===== src/rtl/serial_adder_ctrl.sv =====
// serial_adder_ctrl
//   Bit-serial WIDTH-bit adder controller. It loads two operands and a
//   carry-in on start, then drives one bit pair per clock, LSB first, into
//   an external 1-bit full-adder cell. Alongside each bit pair it drives
//   the carry registered from the previous bit. The sum bits returned by
//   the cell are collected in a shift register. When all WIDTH bits have
//   been processed, the WIDTH-bit sum and the final carry-out are latched
//   and held until the next completion.
//
// Ports
//   clk, rst            clock (rising edge), async active-high reset
//   start               operation request, sampled only while idle
//   a_in, b_in, ci_in   operands and initial carry, sampled with start
//   fa_a, fa_b, fa_ci   bit pair and carry presented to the full-adder cell
//   fa_s, fa_co         sum and carry returned by the cell (combinational)
//   busy                high while an operation is in flight (RUN, DONE)
//   done                one-cycle completion pulse
//   sum, co             last completed result
//
// state | meaning
// ------+-----------------------------------------------------------
// IDLE  | waiting for start; cell inputs held at 0
// RUN   | one bit per cycle through the cell, cnt counts bits done
// DONE  | result latched; done pulse for this single cycle
module serial_adder_ctrl #(
  parameter int WIDTH = 8
) (
  input  logic             clk,
  input  logic             rst,
  input  logic             start,
  input  logic [WIDTH-1:0] a_in,
  input  logic [WIDTH-1:0] b_in,
  input  logic             ci_in,
  output logic             fa_a,
  output logic             fa_b,
  output logic             fa_ci,
  input  logic             fa_s,
  input  logic             fa_co,
  output logic             busy,
  output logic             done,
  output logic [WIDTH-1:0] sum,
  output logic             co
);

  localparam int CW = (WIDTH > 1) ? $clog2(WIDTH) : 1;
  localparam logic [CW-1:0] CNT_LAST = CW'(WIDTH - 1);

  typedef enum logic [1:0] {
    ST_IDLE = 2'd0,
    ST_RUN  = 2'd1,
    ST_DONE = 2'd2
  } state_t;

  state_t           state_q, state_d;
  logic [WIDTH-1:0] a_sh_q, a_sh_d;
  logic [WIDTH-1:0] b_sh_q, b_sh_d;
  logic [WIDTH-1:0] sum_sh_q, sum_sh_d;
  logic [CW-1:0]    cnt_q, cnt_d;
  logic             carry_q, carry_d;
  logic [WIDTH-1:0] sum_q, sum_d;
  logic             co_q, co_d;

  always_ff @(posedge clk or posedge rst) begin
    if (rst) begin
      state_q  <= ST_IDLE;
      a_sh_q   <= '0;
      b_sh_q   <= '0;
      sum_sh_q <= '0;
      cnt_q    <= '0;
      carry_q  <= 1'b0;
      sum_q    <= '0;
      co_q     <= 1'b0;
    end else begin
      state_q  <= state_d;
      a_sh_q   <= a_sh_d;
      b_sh_q   <= b_sh_d;
      sum_sh_q <= sum_sh_d;
      cnt_q    <= cnt_d;
      carry_q  <= carry_d;
      sum_q    <= sum_d;
      co_q     <= co_d;
    end
  end

  always_comb begin
    state_d  = state_q;
    a_sh_d   = a_sh_q;
    b_sh_d   = b_sh_q;
    sum_sh_d = sum_sh_q;
    cnt_d    = cnt_q;
    carry_d  = carry_q;
    sum_d    = sum_q;
    co_d     = co_q;
    fa_a     = 1'b0;
    fa_b     = 1'b0;
    fa_ci    = 1'b0;

    case (state_q)
      ST_IDLE: begin
        if (start) begin
          a_sh_d  = a_in;
          b_sh_d  = b_in;
          carry_d = ci_in;
          cnt_d   = '0;
          state_d = ST_RUN;
        end
      end

      ST_RUN: begin
        fa_a     = a_sh_q[0];
        fa_b     = b_sh_q[0];
        fa_ci    = carry_q;
        // The sum bit enters at the MSB, so after WIDTH shifts the first
        // (LSB) result bit has reached position 0.
        sum_sh_d = {fa_s, sum_sh_q[WIDTH-1:1]};
        carry_d  = fa_co;
        a_sh_d   = a_sh_q >> 1;
        b_sh_d   = b_sh_q >> 1;
        cnt_d    = cnt_q + CW'(1);
        if (cnt_q == CNT_LAST) begin
          sum_d   = {fa_s, sum_sh_q[WIDTH-1:1]};
          co_d    = fa_co;
          state_d = ST_DONE;
        end
      end

      ST_DONE: begin
        state_d = ST_IDLE;
      end

      default: begin
        state_d = ST_IDLE;
      end
    endcase
  end

  assign busy = (state_q != ST_IDLE);
  assign done = (state_q == ST_DONE);
  assign sum  = sum_q;
  assign co   = co_q;

endmodule


===== config.mk =====
export PLATFORM = asap7
export DESIGN_NAME = serial_adder_ctrl
export DESIGN_NICKNAME = d
export VERILOG_FILES = /design/src/rtl/serial_adder_ctrl.sv
export SDC_FILE = /design/constraint.sdc
export NUM_CORES = 1
export LEC_CHECK = 0
export ABC_AREA = 1
export BUFFER_PORTS_ARGS = -buffer_cell BUFx2_ASAP7_75t_R
export CORE_MARGIN = 2
export CORE_UTILIZATION = 28
export CORNER = BC
export DETAILED_ROUTE_END_ITERATION = 7
export PLACE_DENSITY = 0.54
export SLEW_MARGIN = 20
export SYNTH_ARGS = -nofsm -noshare
export SYNTH_HDL_FRONTEND = slang
export SYNTH_SLANG_ARGS = --single-unit

===== constraint.sdc =====
# times in ps, capacitances in fF
create_clock -name clk -period 450 [get_ports clk]
set_input_delay 67.5 -clock clk [delete_from_list [all_inputs] [get_ports clk]]
set_output_delay 67.5 -clock clk [all_outputs]
set_load 1 [all_outputs]

Word-level counts from Yosys, hierarchy flattened
Cells that the tools add are included.
{"block": "word_totals", "reg_bits": 39}
{"block": "op_classes", "eq_ne": 5, "n_reduce_logical": 6, "n_mux": 14, "add_sub_neg": 1}
{"cell": "8-bit case mux with 2 select lines", "count": 2}
{"cell": "8-bit two-way mux", "count": 2}
{"cell": "3-bit case mux with 2 select lines", "count": 1}
{"cell": "2-bit AND reduction", "count": 3}
{"cell": "1-bit two-way mux", "count": 4}
{"cell": "2-bit two-way mux", "count": 2}
{"cell": "2-bit != test, second input constant", "count": 2}
{"cell": "2-bit case mux with 2 select lines", "count": 1}
{"cell": "2-bit nonzero test", "count": 2}
{"cell": "3-bit by 1-bit adder with 3-bit output, second input constant", "count": 1}
{"cell": "3-bit equality test, second input constant", "count": 1}
{"cell": "3-bit two-way mux", "count": 1}
{"cell": "2-bit by 1-bit equality test with 1-bit output, second input constant", "count": 1}
{"cell": "2-bit equality test, second input constant", "count": 1}
{"cell": "2-bit logical NOT", "count": 1}
{"cell": "1-bit case mux with 2 select lines", "count": 1}

Longest topological paths before layout
Gate-level depths: netlist of the first run.
{"block": "depth", "depth_word": 3, "mapped_depth": 6, "depth_no_buf": 4}

Worst setup path after synthesis of the first run
No wires, ideal clock.
{"block": "synth_timing", "path_kind": "reg-to-output", "startpoint": "register state_q[0]", "endpoint": "output port fa_a", "arrival_time_ps": 120.9, "setup_slack_ps": 261.6, "path_buffers": 2, "stages_incl_launch_ff": 6, "cell_sequence": "DFFASRHQNx1 BUFx3 INVx3 NAND2x2 BUFx2 NOR2x1"}
{"block": "synth_via", "elab_chain_len": 2}
{"item": "start, declared", "line_no": "54", "rtl": "state_t state_q, state_d;"}
{"item": "start signal, assigned", "line_no": "74", "rtl": "state_q <= state_d;"}
{"item": "2-bit by 1-bit equality test with 1-bit output", "line_no": "98", "rtl": "case (state_q)"}
{"item": "1-bit two-way mux", "line_no": "98"}
{"item": "end, declared", "line_no": "34", "rtl": "output logic fa_a,"}
Every way passes these cells.

Worst setup path after layout of the first run
{"block": "layout_timing", "startpoint": "register state_q[1]", "endpoint": "output port fa_b"}
{"block": "layout_via", "elab_chain_len": 2}
{"item": "2-bit by 1-bit equality test with 1-bit output", "line_no": "98"}
{"item": "1-bit two-way mux", "line_no": "98"}
{"item": "end, declared", "line_no": "35", "rtl": "output logic fa_b,"}
Every way passes these cells.

==> metrics.md, run 1 <==
| Metric | Value |
|---|---|
| Max-slew headroom | `between 40% and 50%` |
| DPL Wire Length | `between 400 and 500 microns` |
| Count of input and output buffers | `35` |
| Maximum number of pins on one net before global-route repair | `43` |
| Worst Path Buf+Inv | `1` |
| Period utilisation layout | `around 70%` |
| Slew at the pin with the worst max-slew slack | `roughly 180 ps` |
| Synthesis-to-finish area growth | `19.63%` |
| Main area contributors after synthesis | `DFFASRHQNx1_ASAP7_75t_R (44%), NOR2x1_ASAP7_75t_R (12%), NAND2x1_ASAP7_75t_R (8.3%)` |
| Number of buffers on the longest clock path | `2` |
| Total length of routed wires | `slightly above 600 microns` |
| Power per standard cell area | `between 15000 and 20000 nW/um^2` |
| Max Clock Skew | `2.295 ps` |
| Category of the worst setup path launch point | `flip-flop` |
| Hold path start | `b_in[7]` |
| Die H | `14.82 microns` |
| Ranking of synthesized cells by instance count | `NOR2x1_ASAP7_75t_R (44), DFFASRHQNx1_ASAP7_75t_R (38), INVx1_ASAP7_75t_R (37)` |
| Reg2Reg Launch Point | `state_q[1]` |
| DIE AREA | `219.5 sq um` |
| DRT antenna net count | `0` |
| Highest ir drop seen on vdd | `between 4000 and 5000 uV` |
| Number of buffers inserted to repair setup after CTS | `0` |
| Minimum setup slack among reg-to-reg paths | `between 200 and 250 ps` |
| WP data required | `383 ps` |
| TritonCTS sink count | `38` |
| CTS tree | `done` |
| Cts bufs inserted | `5` |
| Share of final-layout standard cells stronger than drive strength 1 | `17.22%` |
| Most instantiated library cell after synthesis | `NOR2x1_ASAP7_75t_R` |
| Final critical delay including setup and external delays | `approximately 320 ps` |
| Aggregate global routing overflow | `0` |
| Area share of the leading cell type in the synthesized netlist | `43.97%` |
| Diode insertion count for antenna repair | `0` |
| Result of the run | `complete, no violations` |
| Top-level port count | `36` |
| Worst EP arrival | `254 ps` |
| Latest clock arrival within the worst-skew pair | `41 ps` |
| Fin cells | `380` |
| Syn Inst Count | `approximately 230` |
| Kind of path behind the tightest hold check | `in -> reg` |
| Fill cells | `between 500 and 600` |
| Area leader, netlist | `DFFASRHQNx1_ASAP7_75t_R` |
| Endpoint of the worst register-to-register path | `b_sh_q[4]` |
| First-pass GRT wire length | `approximately 1000 microns` |
| Number of failing hold endpoints at the final stage | `0` |
| Root cell of the clock tree | `BUFx4_ASAP7_75t_R` |
| Count of max-cap constraint violations | `0` |
| Setup repair after global routing missed its margin | `false` |
| End point of the worst hold path | `b_sh_q[7]` |
| Setup TNS | `0 ps` |
| Endpoint type of the worst setup path | `primary output` |
| Max Freq | `a little over 3000 MHz` |
| Longest individual stage delay on the worst path | `between 90 and 100 ps` |
| # setup viols final | `0` |
| Clock-pin slew of the registers on the worst-case setup and hold paths | `around 17 ps` |
| Mean post-synth cell area | `between 0.1 and 0.15 sq um` |
| Syn Std Cell Area | `between 30 and 40 sq um` |
| Core Box Area | `113.2 sq um` |
| DRC marker count from the first detailed-route iteration | `55` |
| Maximum fanout count along the critical path | `42` |
| Hold Buf Count CTS | `0` |
| Fraction of registers with async set or reset after synthesis | `between 90% and 100%` |
| Static Leakage | `around 17 nW` |
| Crit path kind | `reg -> out` |
| Final slew viol count | `0` |
| Standard-cell row count | `39` |
| Detailed-route DRC error count | `0` |
| Worst Hold Path Cells | `3` |
| Number of global-route vias before repair | `between 2000 and 2500` |
| Family of cells with the greatest summed delay on the critical path | `simple AND/OR/NAND/NOR gates` |
| Gates resized, CTS repair | `0` |
| Count of placed standard cells including taps | `around 370` |
| Overall routing resource usage | `3.649%` |
| Vias after detailed routing | `between 2000 and 2500` |
| Main flop type after synthesis | `DFFASRHQNx1_ASAP7_75t_R` |
| Detail-routed via count per cell | `about 5.4` |
| Worst reg2reg path depth | `5` |
| Chip Width | `14.82 microns` |
| CP Cell Sequence | `NAND2x2 -> NOR2x1 -> BUFx2` |
| H-tree levels | `2` |
| Part of the Yosys area used for sequential elements | `a little over two fifths` |
| Layout net count | `between 300 and 400` |
| Drt pass-1 iters | `3` |
| Avg WL per Cell | `1.626 microns` |
| Number of different library cells in the post-synthesis netlist | `20` |
| Synthesis-stage register bit count | `38` |
| Effective utilization at floorplan | `between 20% and 30%` |
| Yosys Warn Count | `1` |
| Final Wtd Congestion | `~0.5` |
| Critical Path Slowest Stage Cell | `NAND2x2_ASAP7_75t_R` |
-- registers in the layout, indices dropped and copies added (netlist names) --
name and flops:
a_sh_q 8, b_sh_q 8, carry_q 1, cnt_q 3, co 1, state_q 2, sum 8, sum_sh_q 7
-- cell usage in the layout, fill, tap and decap left out, drive strengths merged --
cell,n
AOI21,16
OAI21,12
NOR3,15
AND2,1
AO21,7
NOR2,44
BUF,46
OA21,1
XNOR2,1
NAND2,32
OAI22,3
NAND3,9
INV,39
DFFASRHQN,38
TIEHI,38
-- kinds of logic after synthesis --
logic type      Yosys count  share of synthesized area, %
simple gates            101                         32.49
buf+inv                  53                         9.435
compound gates           39                         13.48
flops                    38                         43.97
xor+xnor                  1                        0.4895
other cells               1                        0.1335
-- per-stage QoR --
stage          hold WS (ps)  setup slack, ps  power (mW)  utilization [%]  instance area (sq um)
2_1_floorplan         40.40            261.6      0.6128                -                  34.38
3_3_place_gp          41.81            179.8      0.6594            33.59                  38.01
3_5_place_dp          41.81            177.8      0.6625            33.72                  38.16
4_1_cts               34.41            130.8      0.7359            34.30                  38.81
5_1_grt               34.06            117.7      0.7650            34.63                  39.19
6_report              34.91            128.7      0.7286            34.63                  39.19
-- layer usage --
metal	part of all wire [%]	track usage, %	wire [microns]	vias up
M1	-	-	-	809
M6	0	0	0	0
M7	0	0	0	-
M3	45	6.801	281	67
M5	4.7	1.434	29	0
M4	7.4	1.547	46	28
M2	42	8.162	261	1132
-- worst min-delay path, stage by stage --
cell and delay (ps):
BUFx2_ASAP7_75t_R 11, INVx1_ASAP7_75t_R 6, OAI22x1_ASAP7_75t_R 6
-- report_power, final --
part | internal (mW) | total [mW] | leakage (nW) | switching (mW)
registers | 0.211 | 0.257 | 4.33 | 0.0462
clock network | 0.0324 | 0.0731 | 0.468 | 0.0407
logic | 0.154 | 0.398 | 11.8 | 0.244
total | 0.398 | 0.729 | 16.6 | 0.331
-- cell type report --
class,instances,area [sq um],area share (%)
Timing Repair Buffer,39,3.164,8.073
Sequential cell,38,14.41,36.76
Tie cell,38,1.662,4.241
Multi-Input combinational cell,141,15.22,38.84
Inverter,39,1.808,4.613
Tap cell,78,2.274,5.804
Clock buffer,7,0.6561,1.674
-- worst max-delay path by stage --
stage,from,end,slack [ps],cells after the start
3_5_place_dp,state_q[1],fa_b,178,3
3_3_place_gp,state_q[1],fa_b,180,3
6_report,state_q[1],fa_b,129,3
5_1_grt,state_q[1],fa_b,118,3
2_1_floorplan,state_q[0],fa_a,262,5
4_1_cts,state_q[1],fa_b,131,3
Note: power is estimated with default switching activity, not from simulation.
==> run 2: changes to the inputs <==
--- a/config.mk
+++ b/config.mk
@@ -5,13 +5,13 @@
 export SDC_FILE = /design/constraint.sdc
 export NUM_CORES = 1
 export LEC_CHECK = 0
-export ABC_AREA = 1
+export ABC_AREA = 0
 export BUFFER_PORTS_ARGS = -buffer_cell BUFx2_ASAP7_75t_R
 export CORE_MARGIN = 2
 export CORE_UTILIZATION = 28
 export CORNER = BC
 export DETAILED_ROUTE_END_ITERATION = 7
-export PLACE_DENSITY = 0.54
+export PLACE_DENSITY = 0.56
 export SLEW_MARGIN = 20
 export SYNTH_ARGS = -nofsm -noshare
 export SYNTH_HDL_FRONTEND = slang
==> constraint.sdc (replaced) <==
# times in ps, capacitances in fF
create_clock -name clk -period 290 [get_ports clk]
set_input_delay 43.5 -clock clk [delete_from_list [all_inputs] [get_ports clk]]
set_output_delay 43.5 -clock clk [all_outputs]
set_load 1 [all_outputs]
==> run 2 against run 1 <==
- hold slack got worse by 19 ps
- cell count decreased by 13%
- clock power increased by 93%
- utilization up 0.92 points
- first-iteration DRC count is 18% higher
- area after synthesis shrank 15%
- largest cell class is now sequential cells
==> metrics.md, run 2 <==
| Metric | Value |
|---|---|
| Main area contributors after synthesis | `DFFASRHQNx1_ASAP7_75t_R (51%), AOI21x1_ASAP7_75t_R (11%), OA211x2_ASAP7_75t_R (5.8%) (was DFFASRHQNx1_ASAP7_75t_R (44%), NOR2x1_ASAP7_75t_R (12%), NAND2x1_ASAP7_75t_R (8.3%))` |
| Latest clock arrival within the worst-skew pair | `39 ps (was 41 ps)` |
| Multi-input combinational cell area | `10.89 sq um (was 15.22 sq um)` |
| Standard-cell row count | `36 (was 39)` |
| Max-slew headroom | `57.35% (was 45.01%)` |
| Chip Width | `14.00 microns (was 14.82 microns)` |
| Routed M4 length | `61 microns (was 46 microns)` |
| Number of buffers on the longest clock path | `2 (unchanged)` |
| WP data required | `247 ps (was 383 ps)` |
| Clock-pin slew of the registers on the worst-case setup and hold paths | `27 ps (was 17 ps)` |
| Total length of routed wires | `552 microns (was 618 microns)` |
| Worst hold slack after final layout | `15.56 ps (was 34.91 ps)` |
| DPL Wire Length | `405.1 microns (was 427.3 microns)` |
| Effective utilization at floorplan | `28.97% (was 28.95%)` |
| # setup viols final | `0 (unchanged)` |
| Fraction of the core area covered by cells at the end of the flow | `35.55% (was 34.63%)` |
| Count of input and output buffers | `35 (unchanged)` |
| DRT antenna net count | `0 (unchanged)` |
| DRC marker count from the first detailed-route iteration | `65 (was 55)` |
| Number of global-route vias before repair | `1720 (was 2073)` |
| Layout net count | `281 (was 324)` |
| WL M3 | `240 microns (was 281 microns)` |
| Crit path kind | `reg -> out (unchanged)` |
| Core Box Area | `96.58 sq um (was 113.2 sq um)` |
| Main flop type after synthesis | `DFFASRHQNx1_ASAP7_75t_R (unchanged)` |
| Fraction of registers with async set or reset after synthesis | `100.0% (unchanged)` |
| Longest individual stage delay on the worst path | `74 ps (was 90 ps)` |
| Yosys Warn Count | `1 (unchanged)` |
| TritonCTS sink count | `38 (unchanged)` |
| Synthesis-stage register bit count | `38 (unchanged)` |
| Final critical delay including setup and external delays | `between 200 and 250 ps` |
| Static Leakage | `15.44 nW (was 16.63 nW)` |
| Most instantiated library cell after synthesis | `DFFASRHQNx1_ASAP7_75t_R (was NOR2x1_ASAP7_75t_R)` |
| Kind of path behind the tightest hold check | `in -> async (was in -> reg)` |
| Setup repair after global routing missed its margin | `false (unchanged)` |
| Reg area | `14.41 sq um (unchanged)` |
| Part of the Yosys area used for sequential elements | `51.49% (was 43.97%)` |
| Die H | `14.00 microns (was 14.82 microns)` |
| Detail-routed via count per cell | `5.611 (was 5.358)` |
| Slew at the pin with the worst max-slew slack | `136.5 ps (was 176.0 ps)` |
| Fill cells | `493 (was 599)` |
| Drt pass-1 iters | `2 (was 3)` |
| Synthesis-to-finish area growth | `22.72% (was 19.63%)` |
| Mean post-synth cell area | `0.1488 sq um (was 0.1406 sq um)` |
| Commonest cells after routing, fill and taps aside | `BUFx2_ASAP7_75t_R (40), DFFASRHQNx1_ASAP7_75t_R (38), TIEHIx1_ASAP7_75t_R (38), INVx1_ASAP7_75t_R (28), AOI21x1_ASAP7_75t_R (27) (was NOR2x1_ASAP7_75t_R (44), DFFASRHQNx1_ASAP7_75t_R (38), TIEHIx1_ASAP7_75t_R (38), INVx1_ASAP7_75t_R (37), BUFx2_ASAP7_75t_R (37))` |
| Family of cells with the greatest summed delay on the critical path | `flip-flops (was simple AND/OR/NAND/NOR gates)` |
| H-tree levels | `2 (unchanged)` |
| Number of buffers inserted to repair setup after CTS | `0 (unchanged)` |
| Count of max-cap constraint violations | `0 (unchanged)` |
| Area leader, netlist | `DFFASRHQNx1_ASAP7_75t_R (unchanged)` |
| Category of the worst setup path launch point | `flip-flop (unchanged)` |
| Detailed-route DRC error count | `0 (unchanged)` |
| Power per standard cell area | `31120 nW/um^2 (was 18590 nW/um^2)` |
| Avg WL per Cell | `1.663 microns (was 1.626 microns)` |
| Dpl cell area | `33.43 sq um (was 38.16 sq um)` |
| Ranking of synthesized cells by instance count | `DFFASRHQNx1_ASAP7_75t_R (38), INVx1_ASAP7_75t_R (28), AOI21x1_ASAP7_75t_R (27) (was NOR2x1_ASAP7_75t_R (44), DFFASRHQNx1_ASAP7_75t_R (38), INVx1_ASAP7_75t_R (37))` |
| Final slew viol count | `0 (unchanged)` |
| Syn Std Cell Area | `27.98 sq um (was 32.76 sq um)` |
| Overall power of the completed layout | `1.068 mW (was 0.7286 mW)` |
| CP Cell Sequence | `NAND2x1 -> NOR2x1 -> BUFx2 (was NAND2x2 -> NOR2x1 -> BUFx2)` |
| Root cell of the clock tree | `BUFx2_ASAP7_75t_R (was BUFx4_ASAP7_75t_R)` |
| Area share of the leading cell type in the synthesized netlist | `51.49% (was 43.97%)` |
| Design area | `34.34 sq um (was 39.19 sq um)` |
| Setup TNS | `0 ps (unchanged)` |
| Share of final-layout standard cells stronger than drive strength 1 | `32.31% (was 17.22%)` |
| Number of failing hold endpoints at the final stage | `0 (unchanged)` |
| First-pass GRT wire length | `902 microns (was 1028 microns)` |
| Period utilisation layout | `a little over four fifths` |
| Number of different library cells in the post-synthesis netlist | `22 (was 20)` |
| Final worst slack | `45.33 ps (was 128.7 ps)` |
| Aggregate global routing overflow | `0 (unchanged)` |
| Endpoint type of the worst setup path | `primary output (unchanged)` |
| Highest ir drop seen on vdd | `5519 uV (was 4386 uV)` |
| Diode insertion count for antenna repair | `0 (unchanged)` |
| Top-level port count | `36 (unchanged)` |
| Hold Buf Count CTS | `0 (unchanged)` |
| Cts bufs inserted | `5 (unchanged)` |
| Worst Path Buf+Inv | `1 (unchanged)` |
| Critical Path Slowest Stage Cell | `DFFASRHQNx1_ASAP7_75t_R (was NAND2x2_ASAP7_75t_R)` |
| Fin cells | `332 (was 380)` |
| Commonest non-fill, non-tap cell in the layout | `BUFx2_ASAP7_75t_R (was NOR2x1_ASAP7_75t_R)` |
| Worst slack after detailed placement | `87.74 ps (was 177.8 ps)` |
| Final Wtd Congestion | `0.5517 (was 0.5106)` |
| Gates resized, CTS repair | `0 (unchanged)` |
| Syn Inst Count | `188 (was 233)` |
| Maximum number of pins on one net before global-route repair | `28 (was 43)` |
| Maximum fanout count along the critical path | `10 (was 42)` |
| Result of the run | `complete, no violations (unchanged)` |
| Max Clock Skew | `3.678 ps (was 2.295 ps)` |
| Worst EP arrival | `201 ps (was 254 ps)` |
| Count of placed standard cells including taps | `324 (was 371)` |
| Overall routing resource usage | `3.552% (was 3.649%)` |
| Vias after detailed routing | `1863 (was 2036)` |
| CTS tree | `done (unchanged)` |
| M2 routed wirelength after detailed routing | `231 microns (was 261 microns)` |
| DIE AREA | `195.9 sq um (was 219.5 sq um)` |
| Max Freq | `4087 MHz` |
[run 2: cell type report]
type	count	share of cell area (%)
Tie cell	38	4.841
Sequential cell	38	41.95
Clock buffer	7	2.420
Multi-Input combinational cell	107	31.72
Clock inverter	1	0.2123
Timing Repair Buffer	39	8.450
Tap cell	72	6.115
Inverter	30	4.289
[run 2: final timing paths]
kind	slack (ps)	cells after the start	startpoint	endpoint
max	45	3	state_q[1]	fa_ci
min	16	2	rst	sum[0]
max reg2reg	83	4	state_q[1]	carry_q
min reg2reg	39	1	a_sh_q[5]	a_sh_q[5]
max in group asynchronous	207	3	rst	b_sh_q[7]
min in group clk	17	2	fa_s	sum_sh_q[7]
[run 2: worst reg2reg max path, stage by stage, from the launching register on]
cell and delay (ps):
DFFASRHQNx1_ASAP7_75t_R 75, BUFx3_ASAP7_75t_R 29, OAI21x1_ASAP7_75t_R 50, NAND2x1_ASAP7_75t_R 22
OA21x2_ASAP7_75t_R 18
[run 2: report_power, final]
part	total [mW]	internal (mW)	switching (mW)	leakage, nW
clock network	0.141	0.0719	0.0686	0.723
registers	0.426	0.338	0.0874	4.51
logic	0.502	0.262	0.240	10.2
[run 2: metal layers]
layer / vias to the layer above / global-route usage (%) / share of wire [%]
M1: 725 / - / -
M2: 1014 / 8.365 / 42
M3: 105 / 6.096 / 43
M4: 19 / 2.052 / 11
M5: 0 / 1.050 / 3.4
M6: 0 / 0 / 0
M7: - / 0 / 0
[run 2: cells by family (layout without fill, tap and decap cells)]
kind of cell | Yosys count | count (layout) | share of synthesized area, %
compound gates | 60 | 60 | 23.97
buf+inv | 42 | 77 | 9.432
simple gates | 47 | 47 | 14.96
flops | 38 | 38 | 51.49
other cells | 1 | 38 | 0.1563
